$ cat src/rtl/id_ex_stage.sv
// ID/EX pipeline register with load-use bubble insertion, flush squash and global hold.
// Latency 1 cycle; stall_o is combinational and holds PC/IF-ID for exactly one cycle per load-use hazard.
module id_ex_stage #(
    parameter int DATA_W = 32,
    parameter int CNT_W  = 16
) (
    input  logic              clk,
    input  logic              rst,
    input  logic [3:0]        ex_i,
    input  logic [3:0]        m_i,
    input  logic [1:0]        wb_i,
    input  logic [DATA_W-1:0] rd1_i,
    input  logic [DATA_W-1:0] rd2_i,
    input  logic [DATA_W-1:0] imm_i,
    input  logic [DATA_W-1:0] pc4_i,
    input  logic [4:0]        rs_i,
    input  logic [4:0]        rt_i,
    input  logic [4:0]        rd_i,
    input  logic              flush_i,
    input  logic              hold_i,
    output logic [3:0]        ex_o,
    output logic [3:0]        m_o,
    output logic [1:0]        wb_o,
    output logic [DATA_W-1:0] rd1_o,
    output logic [DATA_W-1:0] rd2_o,
    output logic [DATA_W-1:0] imm_o,
    output logic [DATA_W-1:0] pc4_o,
    output logic [4:0]        rs_o,
    output logic [4:0]        rt_o,
    output logic [4:0]        rd_o,
    output logic              valid_o,
    output logic              stall_o,
    output logic [CNT_W-1:0]  bubbles_o
);

    logic [3:0]        r_ex;
    logic [3:0]        r_m;
    logic [1:0]        r_wb;
    logic [DATA_W-1:0] r_rd1;
    logic [DATA_W-1:0] r_rd2;
    logic [DATA_W-1:0] r_imm;
    logic [DATA_W-1:0] r_pc4;
    logic [4:0]        r_rs;
    logic [4:0]        r_rt;
    logic [4:0]        r_rd;
    logic              r_valid;
    logic [CNT_W-1:0]  r_bubbles;

    logic              w_stall;
    logic              w_bubble;
    logic [CNT_W-1:0]  w_bubbles_inc;

    // Load in EX whose destination is read by the decode instruction; $zero never hazards.
    assign w_stall = r_m[2] & r_valid & (r_rt != 5'd0) &
                     ((r_rt == rs_i) | (r_rt == rt_i)) & ~flush_i & ~hold_i;

    assign w_bubble      = flush_i | w_stall;
    assign w_bubbles_inc = (r_bubbles == {CNT_W{1'b1}}) ? r_bubbles : r_bubbles + 1'b1;

    always_ff @(posedge clk or posedge rst) begin
        if (rst) begin
            r_ex      <= '0;
            r_m       <= '0;
            r_wb      <= '0;
            r_rd1     <= '0;
            r_rd2     <= '0;
            r_imm     <= '0;
            r_pc4     <= '0;
            r_rs      <= '0;
            r_rt      <= '0;
            r_rd      <= '0;
            r_valid   <= 1'b0;
            r_bubbles <= '0;
        end else if (flush_i || !hold_i) begin
            r_rd1 <= rd1_i;
            r_rd2 <= rd2_i;
            r_imm <= imm_i;
            r_pc4 <= pc4_i;
            r_rs  <= rs_i;
            r_rt  <= rt_i;
            r_rd  <= rd_i;
            if (w_bubble) begin
                r_ex      <= '0;
                r_m       <= '0;
                r_wb      <= '0;
                r_valid   <= 1'b0;
                r_bubbles <= w_bubbles_inc;
            end else begin
                r_ex    <= ex_i;
                r_m     <= m_i;
                r_wb    <= wb_i;
                r_valid <= 1'b1;
            end
        end
    end

    assign ex_o      = r_ex;
    assign m_o       = r_m;
    assign wb_o      = r_wb;
    assign rd1_o     = r_rd1;
    assign rd2_o     = r_rd2;
    assign imm_o     = r_imm;
    assign pc4_o     = r_pc4;
    assign rs_o      = r_rs;
    assign rt_o      = r_rt;
    assign rd_o      = r_rd;
    assign valid_o   = r_valid;
    assign stall_o   = w_stall;
    assign bubbles_o = r_bubbles;

endmodule

$ cat config.mk
export PLATFORM = asap7
export DESIGN_NAME = id_ex_stage
export DESIGN_NICKNAME = d
export VERILOG_FILES = /design/src/rtl/id_ex_stage.sv
export SDC_FILE = /design/constraint.sdc
export NUM_CORES = 1
export LEC_CHECK = 0
export ABC_AREA = 1
export BUFFER_PORTS_ARGS = -buffer_cell BUFx2_ASAP7_75t_R
export CORE_MARGIN = 1
export CORE_UTILIZATION = 53
export CORNER = BC
export CTS_BUF_LIST = BUFx2_ASAP7_75t_R BUFx4_ASAP7_75t_R BUFx8_ASAP7_75t_R
export DETAILED_ROUTE_END_ITERATION = 10
export GPL_TIMING_DRIVEN = 0
export PLACE_DENSITY_LB_ADDON = 0.2
export RECOVER_POWER = 100
export SLEW_MARGIN = 20
export SYNTH_ARGS = -nofsm -noshare
export SYNTH_HDL_FRONTEND = slang
export SYNTH_SLANG_ARGS = --single-unit
$ cat constraint.sdc
# times in ps, capacitances in fF
create_clock -name clk -period 400 [get_ports clk]
set_input_delay 60 -clock clk [delete_from_list [all_inputs] [get_ports clk]]
set_output_delay 60 -clock clk [all_outputs]
set_load 1 [all_outputs]
==> results.toml, run 1 <==
[cts]
cts_hold_buf = 0
cts_tree = "built"
cts_inserted_buffers = 17
clk_pin_slew_ps = 15
post-cts-setup-buffers = 0
h-tree-depth = 4
clk_latency_ps = 61
clock-sinks = 170
ctsResizeCount = 0
root_buffer = "BUFx4"
clock_path_buffers = 2

[worst_hold_path]
min_from = "wb_i[1]"
hold_class = "primary input to flip-flop"
min_delay_path_depth = 3
whs_endpoint = "wb_o[1]$_DFFE_PP0P_"

[floorplanning]
die_y_um = 16.98
fp.coreArea_um2 = 221.3
fp.dieW_um = 16.98
rows = 55
die_area_um2 = 288.4
num_io_pins = 328
start_util_pct = 53.76

[critical_path]
worstPathArrival_ps = 372
cp.required_ps = 474
worst_r2r_path_depth = 9
cp_common_cell = "BUFx2"
cpPeakStageDelay_ps = 71
r2r_end = "bubbles_o[10]$_DFFE_PP0P_"
setup.worst_path.start_class = "primary input"
r2r_slack_ps = 116
crit_path_cell_trace = "BUFx2 -> INVx1 -> BUFx2 -> BUFx2 -> BUFx2"
slowest_stage = "INVx1"
r2r_start = "bubbles_o[0]$_DFFE_PP0P_"
cp_max_fo = 44
end_kind = "asynchronous set/reset pin"
crit_type = "primary input to asynchronous set/reset pin"

[sta]
finalMaxSlewViolations = 0
rsz0062_at_grt = "no"
slew_headroom_pct = 40.77
setup-violations-final = 0
hold_viol_final = 0
tns_ps = 0
fin_crit_sh_pct = 74.58
max_freq_ghz = 3.352
min_period_ps = 298.3
worst_slew_pin_slew_ps = 189.5
worst_clock_skew_ps = 5.634

[place]
gp_congestion = 0.5741
portBuffers = 326
dp_hpwl_um = 2306

[global_routing]
grt_overflow = 0
track_usage_pct = 12.16
grt_max_degree = 45
grt_pass1_wl_um = 4457
grt_pass1_vias = 8865

[logic_synthesis]
synth_seq_area_share_pct = 54.16
synth-compound-area-share_pct = 14.14
synth-xor-area-share_pct = 2.965
synth_top_area_share_pct = 54.16
synth_most_common_cell = "INVx1"
syn_avg_cell_area_um2 = 0.1417
ys_ff_latch = 170
syn_area_um2 = 119.0
synth_cell_type_count = 25
yosys.area_share.simple_pct = 18.10
synthCells = 840
synth_flop_cell = "DFFASRHQNx1"
synthAdderAreaFrac_pct = 0
synth_comb_area_leader = "simple AND/OR/NAND/NOR gates"
synth_common_cells = "184 x INVx1, 170 x DFFASRHQNx1, 145 x AO21x1"
synth_top_area_cell = "DFFASRHQNx1"
ys_async_sr_fraction_pct = 100.0
synth.area.top_cells = "DFFASRHQNx1 54%, AO21x1 11%, AND3x1 11%"
synth_warnings = 1

[detailed_routing]
via_per_inst = 6.403
vias = 9477
drc = 0
drt_iter0_markers = 211
ant_nets = 0
firstDrtPassIters = 4
routed_wl_um = 2912
wire_per_inst_um = 1.968
wl_m3_um = 1314
route.m4.wl_um = 449
drt-m2-wl_um = 907

[layout]
nets = 1515
drive_gt1_share_pct = 32.48
syn2layout_area_growth_pct = 32.42
n_antenna_cell = 0

[flow_run]
maxCapViolations = 0

[pwr]
leakagePower_nw = 71.21
ir_worst_vdd_mv = 3.816
pwr_density_cell_mw_per_mm2 = 9092
p_total_mw = 1.433

[status]
status = "finished clean"
-- layout make-up --
| type | instances | area [um2] |
|---|---|---|
| Fill cell | 1270 | 63.76 |
| Clock buffer | 19 | 3.047 |
| Multi-Input combinational cell | 427 | 41.60 |
| Clock inverter | 12 | 1.516 |
| Tie cell | 170 | 7.436 |
| Inverter | 190 | 8.398 |
| Sequential cell | 170 | 64.44 |
| Tap cell | 110 | 3.208 |
| Buffer | 52 | 3.864 |
| Timing Repair Buffer | 330 | 24.06 |
-- worst max path at each step --
stage                             start                        to  slack (ps)  depth (start not counted)
finish                              rst     imm_o[11]$_DFFE_PP0P_         102                          5
global route                        rst     imm_o[21]$_DFFE_PP0P_          83                          5
CTS                 rt_o[1]$_DFFE_PP0P_                   stall_o         123                          5
detailed placement              flush_i  bubbles_o[1]$_DFFE_PP0P_         150                         10
global placement                    rst     rd2_o[12]$_DFFE_PP0P_         -78                          2
floorplan                           rst  bubbles_o[0]$_DFFE_PP0P_          20                          1
-- cell usage in the layout (no fill, tap or decap) --
cell / n
NAND3x2: 1
NAND2x1: 30
NOR2x2: 1
BUFx4: 1
OR3x1: 2
AOI22x1: 2
INVx3: 3
DFFASRHQNx1: 170
BUFx6f: 1
TIEHIx1: 170
XOR2x2: 16
INVx1: 187
INVx5: 4
INVx4: 3
NAND2x2: 2
INVx2: 3
OAI21x1: 27
AOI21x1: 6
CKINVDCx5p33: 1
AND4x1: 1
AO21x1: 145
AND3x1: 144
BUFx8: 16
NOR2x1: 25
CKINVDCx6p67: 1
XNOR2x2: 6
BUFx2: 383
AND2x2: 3
NAND3x1: 16
-- report_power, final --
part           switching, mW  internal, mW  total (mW)  leakage, nW
clock network          0.248         0.214       0.461         3.43
registers             0.0302         0.566       0.596         19.6
logic                  0.193         0.182       0.375         48.1
-- sequential cells by signal, indices dropped and copies added (netlist names) --
register	cells
rd_o	5
imm_o	32
rd1_o	32
ex_o	4
m_o	4
valid_o	1
rt_o	5
rs_o	5
wb_o	2
pc4_o	32
bubbles_o	16
rd2_o	32
-- cells by family after synthesis --
kind of cell    count (synthesis)
compound gates                180
xor+xnor                       22
buf+inv                       242
flops                         170
other cells                     1
simple gates                  225
-- metrics by stage --
stage | worst slack [ps] | std cells | area, um2 | utilization, % | hold WS, ps
2_1_floorplan | 20.15 | 1009 | 126.4 | - | 37.01
3_3_place_gp | -77.50 | 1445 | 153.4 | 69.29 | 38.12
3_5_place_dp | 150.3 | 1449 | 154.7 | 69.88 | 38.78
4_1_cts | 122.5 | 1480 | 159.2 | 71.94 | 9.676
5_1_grt | 83.08 | 1480 | 157.6 | 71.19 | 6.666
6_report | 101.7 | 1480 | 157.6 | 71.19 | 10.13
-- critical path: cells and delay by family --
| family | cells | cell delay [ps] |
|---|---|---|
| buffers and inverters | 5 | 285 |
-- routing by layer --
layer | up-vias | part of all wire (%) | global-route usage (%)
M1 | 3499 | - | -
M2 | 4964 | 31 | 26.53
M3 | 776 | 45 | 22.79
M4 | 238 | 15 | 5.720
M5 | 0 | 8.2 | 5.456
M6 | 0 | 0 | 0
M7 | - | 0 | 0
Note: power is estimated with default switching activity, not from simulation.
==> run 2, diff against run 1 <==
==> constraint.sdc (replaced) <==
# times in ps, capacitances in fF
create_clock -name clk -period 300 [get_ports clk]
set_input_delay 45 -clock clk [delete_from_list [all_inputs] [get_ports clk]]
set_output_delay 45 -clock clk [all_outputs]
set_load 1 [all_outputs]
==> results.toml, run 2 (synthesis results as in run 1) <==
[critical_path]
cp_max_fo = 10
setup.worst_path.start_class = "flip-flop"
cp_common_cell = "NAND2x1"
crit_type = "flip-flop to flip-flop"
cp.required_ps = 353
crit_path_cell_trace = "NOR2x2 -> NAND2x1 -> NOR2x1 -> NAND3x1 -> NOR2x2 -> NAND2x1 -> INVx4 -> BUFx6f -> OAI21x1 -> NAND2x1"
cpPeakStageDelay_ps = 58
worstPathArrival_ps = 326
slowest_stage = "DFFASRHQNx1"
end_kind = "flip-flop"

[detailed_routing]
drc = 0
drt_iter0_markers = 157
drt-m2-wl_um = 923
vias = 10270
routed_wl_um = 3101
ant_nets = 0
route.m4.wl_um = 467
via_per_inst = 6.303
top_layer = "M5"
firstDrtPassIters = 4
wire_per_inst_um = 1.904
wl_m3_um = 1500

[cts]
clock-sinks = 170
root_buffer = "BUFx4"
clk_latency_ps = 60
post-cts-setup-buffers = 0
clk_pin_slew_ps = 16
clock_path_buffers = 2
cts_tree = "built"
h-tree-depth = 4
cts_inserted_buffers = 17

[pwr]
pwr_density_cell_mw_per_mm2 = 11750
comb_power_share_pct = 27.6
leakagePower_nw = 78.75
p_sw_share_pct = 33.07
seqPwrFrac_pct = 39.9
clkPwrFrac_pct = 32.5
ir_worst_vdd_mv = 4.848
p_switching_mw = 0.6588
p_total_mw = 1.992
p_int_mw = 1.334

[status]
violations = "max-capacitance violations, max-slew violations"
status = "finished, violations left"

[floorplanning]
die_y_um = 16.98
rows = 55
num_io_pins = 328
die_area_um2 = 288.4
start_util_pct = 53.76
fp.dieW_um = 16.98
fp.coreArea_um2 = 221.3

[place]
place_inst = 1447
dp_hpwl_um = 2247
portBuffers = 326
dp_slack_ps = 67.40
gp_congestion = 0.5763

[sta]
fin_crit_sh_pct = 90.98
worst_clock_skew_ps = 5.199
setup-violations-final = 0
hold_viol_final = 0
min_period_ps = 272.9
tns_ps = 0
postLayoutSetupSlackWorst_ps = 27.07
max_freq_ghz = 3.664
slew_headroom_pct = -12.56
worst_slew_pin_slew_ps = 360.2
finalMaxSlewViolations = 57
rsz0062_at_grt = "no"

[worst_hold_path]
hold_class = "primary input to flip-flop"

[global_routing]
grt_pass1_wl_um = 4757
grt_overflow = 0
grt_max_degree = 60
track_usage_pct = 12.91
grt_pass1_vias = 9859

[flow_run]
maxCapViolations = 1

[layout]
layout.cells.most_common = "BUFx2"
nets = 1663
drive_gt1_share_pct = 39.04
fin_cells = 1629
n_antenna_cell = 0
final_cell_mix = "526 x BUFx2, 188 x INVx1, 170 x DFFASRHQNx1, 170 x TIEHIx1, 145 x AO21x1"
syn2layout_area_growth_pct = 42.56
fin_util_pct = 76.64
-- run 2: per-layer routing --
layer  vias up  global-route usage (%)
M7           -                       0
M5           0                   5.071
M6           0                       0
M2        5293                   27.29
M3         942                   25.81
M4         236                   5.582
M1        3797                       -
-- run 2: area by class of cell --
class	instances	area [um2]
sequential	170	64.44
fill	1090	51.70
multi-input combinational	427	41.52
timing repair buffer	478	35.34
inverter	190	8.384
tie	170	7.436
buffer	52	4.010
tap	110	3.208
clock buffer	19	3.149
clock inverter	13	2.129
-- run 2: timing repair --
item / CTS / global route
hold endpoints to repair: 145 / 10
hold buffers: 145 / 5
resized for setup: 0 / 0
-- run 2: final timing paths --
kind | startpoint | end | slack [ps] | cells past startpoint
max reg2reg | bubbles_o[0]$_DFFE_PP0P_ | bubbles_o[7]$_DFFE_PP0P_ | 27 | 10
max in group asynchronous | rst | bubbles_o[7]$_DFFE_PP0P_ | 47 | 5
min reg2reg | valid_o$_DFFE_PP0P_ | valid_o$_DFFE_PP0P_ | 38 | 1
min | rt_i[3] | rt_o[3]$_DFFE_PP0P_ | 5 | 2
max | bubbles_o[0]$_DFFE_PP0P_ | bubbles_o[7]$_DFFE_PP0P_ | 27 | 10
min in group asynchronous | rst | imm_o[15]$_DFFE_PP0P_ | 86 | 3
-- run 2: critical path: cells and delay by family (launching register included) --
| family | cells | cell delay, ps |
|---|---|---|
| AND/OR/NAND/NOR | 7 | 153 |
| AO/OA/AOI/OAI | 1 | 14 |
| flip-flops | 1 | 58 |
| buffers and inverters | 2 | 34 |
-- run 2: power by group through the flow --
stage | registers (mW) | logic, mW | clock network [mW]
2_1_floorplan | 0.810 | 0.332 | 0
3_3_place_gp | 0.814 | 0.497 | 0
3_5_place_dp | 0.810 | 0.505 | 0
4_1_cts | 0.794 | 0.550 | 0.653
5_1_grt | 0.798 | 0.575 | 0.677
6_report | 0.795 | 0.551 | 0.647
-- run 2: stage by stage --
stage	hold slack (ps)	area, um2
floorplan	37.01	126.4
global placement	37.95	153.4
detailed placement	38.09	154.0
CTS	0.08356	169.9
global route	0.1310	169.6
finish	4.572	169.6
==> run 3, diff against run 2 <==
==> constraint.sdc (replaced) <==
# times in ps, capacitances in fF
create_clock -name clk -period 290 [get_ports clk]
set_input_delay 43.5 -clock clk [delete_from_list [all_inputs] [get_ports clk]]
set_output_delay 43.5 -clock clk [all_outputs]
set_load 1 [all_outputs]
==> results.toml, run 3 (synthesis results as in run 1) <==
[floorplanning]
num_io_pins = 328
start_util_pct = 53.76
die_area_um2 = 288.4
fp.coreArea_um2 = 221.3
fp.dieW_um = 16.98
rows = 55
die_y_um = 16.98

[sta]
worst_clock_skew_ps = 5.723
worst_slew_pin_slew_ps = 358.8
fin_crit_sh_pct = 92.20
slew_headroom_pct = -12.13
hold_ws_ps = 4.571
setup-violations-final = 0
max_freq_ghz = 3.740
hold_viol_final = 0
tns_ps = 0
rsz0062_at_grt = "no"
min_period_ps = 267.4
finalMaxSlewViolations = 57

[critical_path]
cp_top_family = "simple AND/OR/NAND/NOR gates"
cp_max_fo = 10
slowest_stage = "DFFASRHQNx1"
worstPathArrival_ps = 311
setup.worst_path.start_class = "flip-flop"
cp.buffers_inverters = 1
crit_path_cell_trace = "NOR2x2 -> NAND2x2 -> NOR2x1 -> NAND3x1 -> NOR2x2 -> NAND2x1 -> BUFx6f -> NAND3x1 -> NAND2x1"
crit_type = "flip-flop to flip-flop"
end_kind = "flip-flop"
cpPeakStageDelay_ps = 58
cp.required_ps = 334

[layout]
n_antenna_cell = 0
regArea_um2 = 64.44
layout.cells.most_common = "BUFx2"
multi_input_area_um2 = 41.58
fin_util_pct = 76.70
syn2layout_area_growth_pct = 42.67
nets = 1664
drive_gt1_share_pct = 39.14
final_cell_mix = "527 x BUFx2, 188 x INVx1, 170 x DFFASRHQNx1, 170 x TIEHIx1, 145 x AO21x1"
fill_cells = 1087

[pwr]
leakagePower_nw = 78.87
pwr_density_cell_mw_per_mm2 = 12150
ir_worst_vdd_mv = 5.016

[global_routing]
grt_max_degree = 60
track_usage_pct = 12.88
grt_pass1_vias = 9841
grt_pass1_wl_um = 4749
grt_overflow = 0

[cts]
clk_latency_ps = 60
clock_path_buffers = 2
h-tree-depth = 4
cts_inserted_buffers = 17
clk_pin_slew_ps = 17
cts_tree = "built"
cts_hold_buf = 147
ctsResizeCount = 0
root_buffer = "BUFx4"
post-cts-setup-buffers = 0
clock-sinks = 170

[detailed_routing]
vias = 10260
drt_iter0_markers = 177
ant_nets = 0
wire_per_inst_um = 1.897
via_per_inst = 6.293
routed_wl_um = 3092
firstDrtPassIters = 4
drc = 0

[status]
violations = "max-capacitance violations, max-slew violations"
status = "finished, violations left"

[place]
portBuffers = 326
dp_hpwl_um = 2247
gp_congestion = 0.5763

[worst_hold_path]
hold_class = "primary input to flip-flop"

[flow_run]
maxCapViolations = 1
## run 3: cell count changes in the layout (fill, tap and decap cells not counted), sizes merged
cell and delta:
BUF +1
## run 3: area by class of cell
type                       instances  share of cell area, %
tap                              110                  1.890
inverter                         190                  4.939
multi-input combinational        427                  24.50
buffer                            52                  2.362
timing repair buffer             479                  20.86
tie                              170                  4.380
clock buffer                      19                  1.855
sequential                       170                  37.96
clock inverter                    13                  1.254
## run 3: worst paths after layout
path / from / to / slack, ps / depth (start not counted)
max in group asynchronous: rst / bubbles_o[13]$_DFFE_PP0P_ / 41 / 5
hold reg to reg: valid_o$_DFFE_PP0P_ / valid_o$_DFFE_PP0P_ / 38 / 1
setup / recovery: bubbles_o[0]$_DFFE_PP0P_ / bubbles_o[7]$_DFFE_PP0P_ / 23 / 9
min in group asynchronous: rst / imm_o[15]$_DFFE_PP0P_ / 83 / 3
hold / removal: rt_i[1] / rt_o[1]$_DFFE_PP0P_ / 5 / 2
setup reg to reg: bubbles_o[0]$_DFFE_PP0P_ / bubbles_o[7]$_DFFE_PP0P_ / 23 / 9
## run 3: worst register-to-register path, stage by stage (launching register included)
cell	delay [ps]
DFFASRHQNx1	58
NOR2x2	20
NAND2x2	15
NOR2x1	26
NAND3x1	33
NOR2x2	17
NAND2x1	33
BUFx6f	26
NAND3x1	15
NAND2x1	10
## run 3: metal layers
metal / track usage [%] / up-vias / wire, um
M4: 5.527 / 224 / 463
M6: 0 / 0 / 0
M3: 25.88 / 924 / 1498
M2: 27.34 / 5311 / 926
M1: - / 3799 / -
M7: 0 / - / 0
M5: 4.786 / 0 / 204
## run 3: through the flow
| stage | setup slack (ps) | cells | area, um2 | total power [mW] |
|---|---|---|---|---|
| after floorplan | 79.79 | 1009 | 126.4 | 1.180 |
| after global placement | 25.67 | 1445 | 153.4 | 1.357 |
| after detailed placement | 58.90 | 1447 | 154.0 | 1.361 |
| after CTS | 29.30 | 1626 | 170.0 | 2.067 |
| after global routing | 12.88 | 1630 | 169.8 | 2.122 |
| final | 22.63 | 1630 | 169.8 | 2.063 |
## run 3: report_power, final
| part | switching [mW] | leakage (nW) | internal, mW | total [mW] |
|---|---|---|---|---|
| registers | 0.0418 | 19.6 | 0.780 | 0.822 |
| logic | 0.284 | 55.5 | 0.288 | 0.573 |
| clock network | 0.357 | 3.71 | 0.312 | 0.669 |
| total | 0.683 | 78.9 | 1.38 | 2.06 |
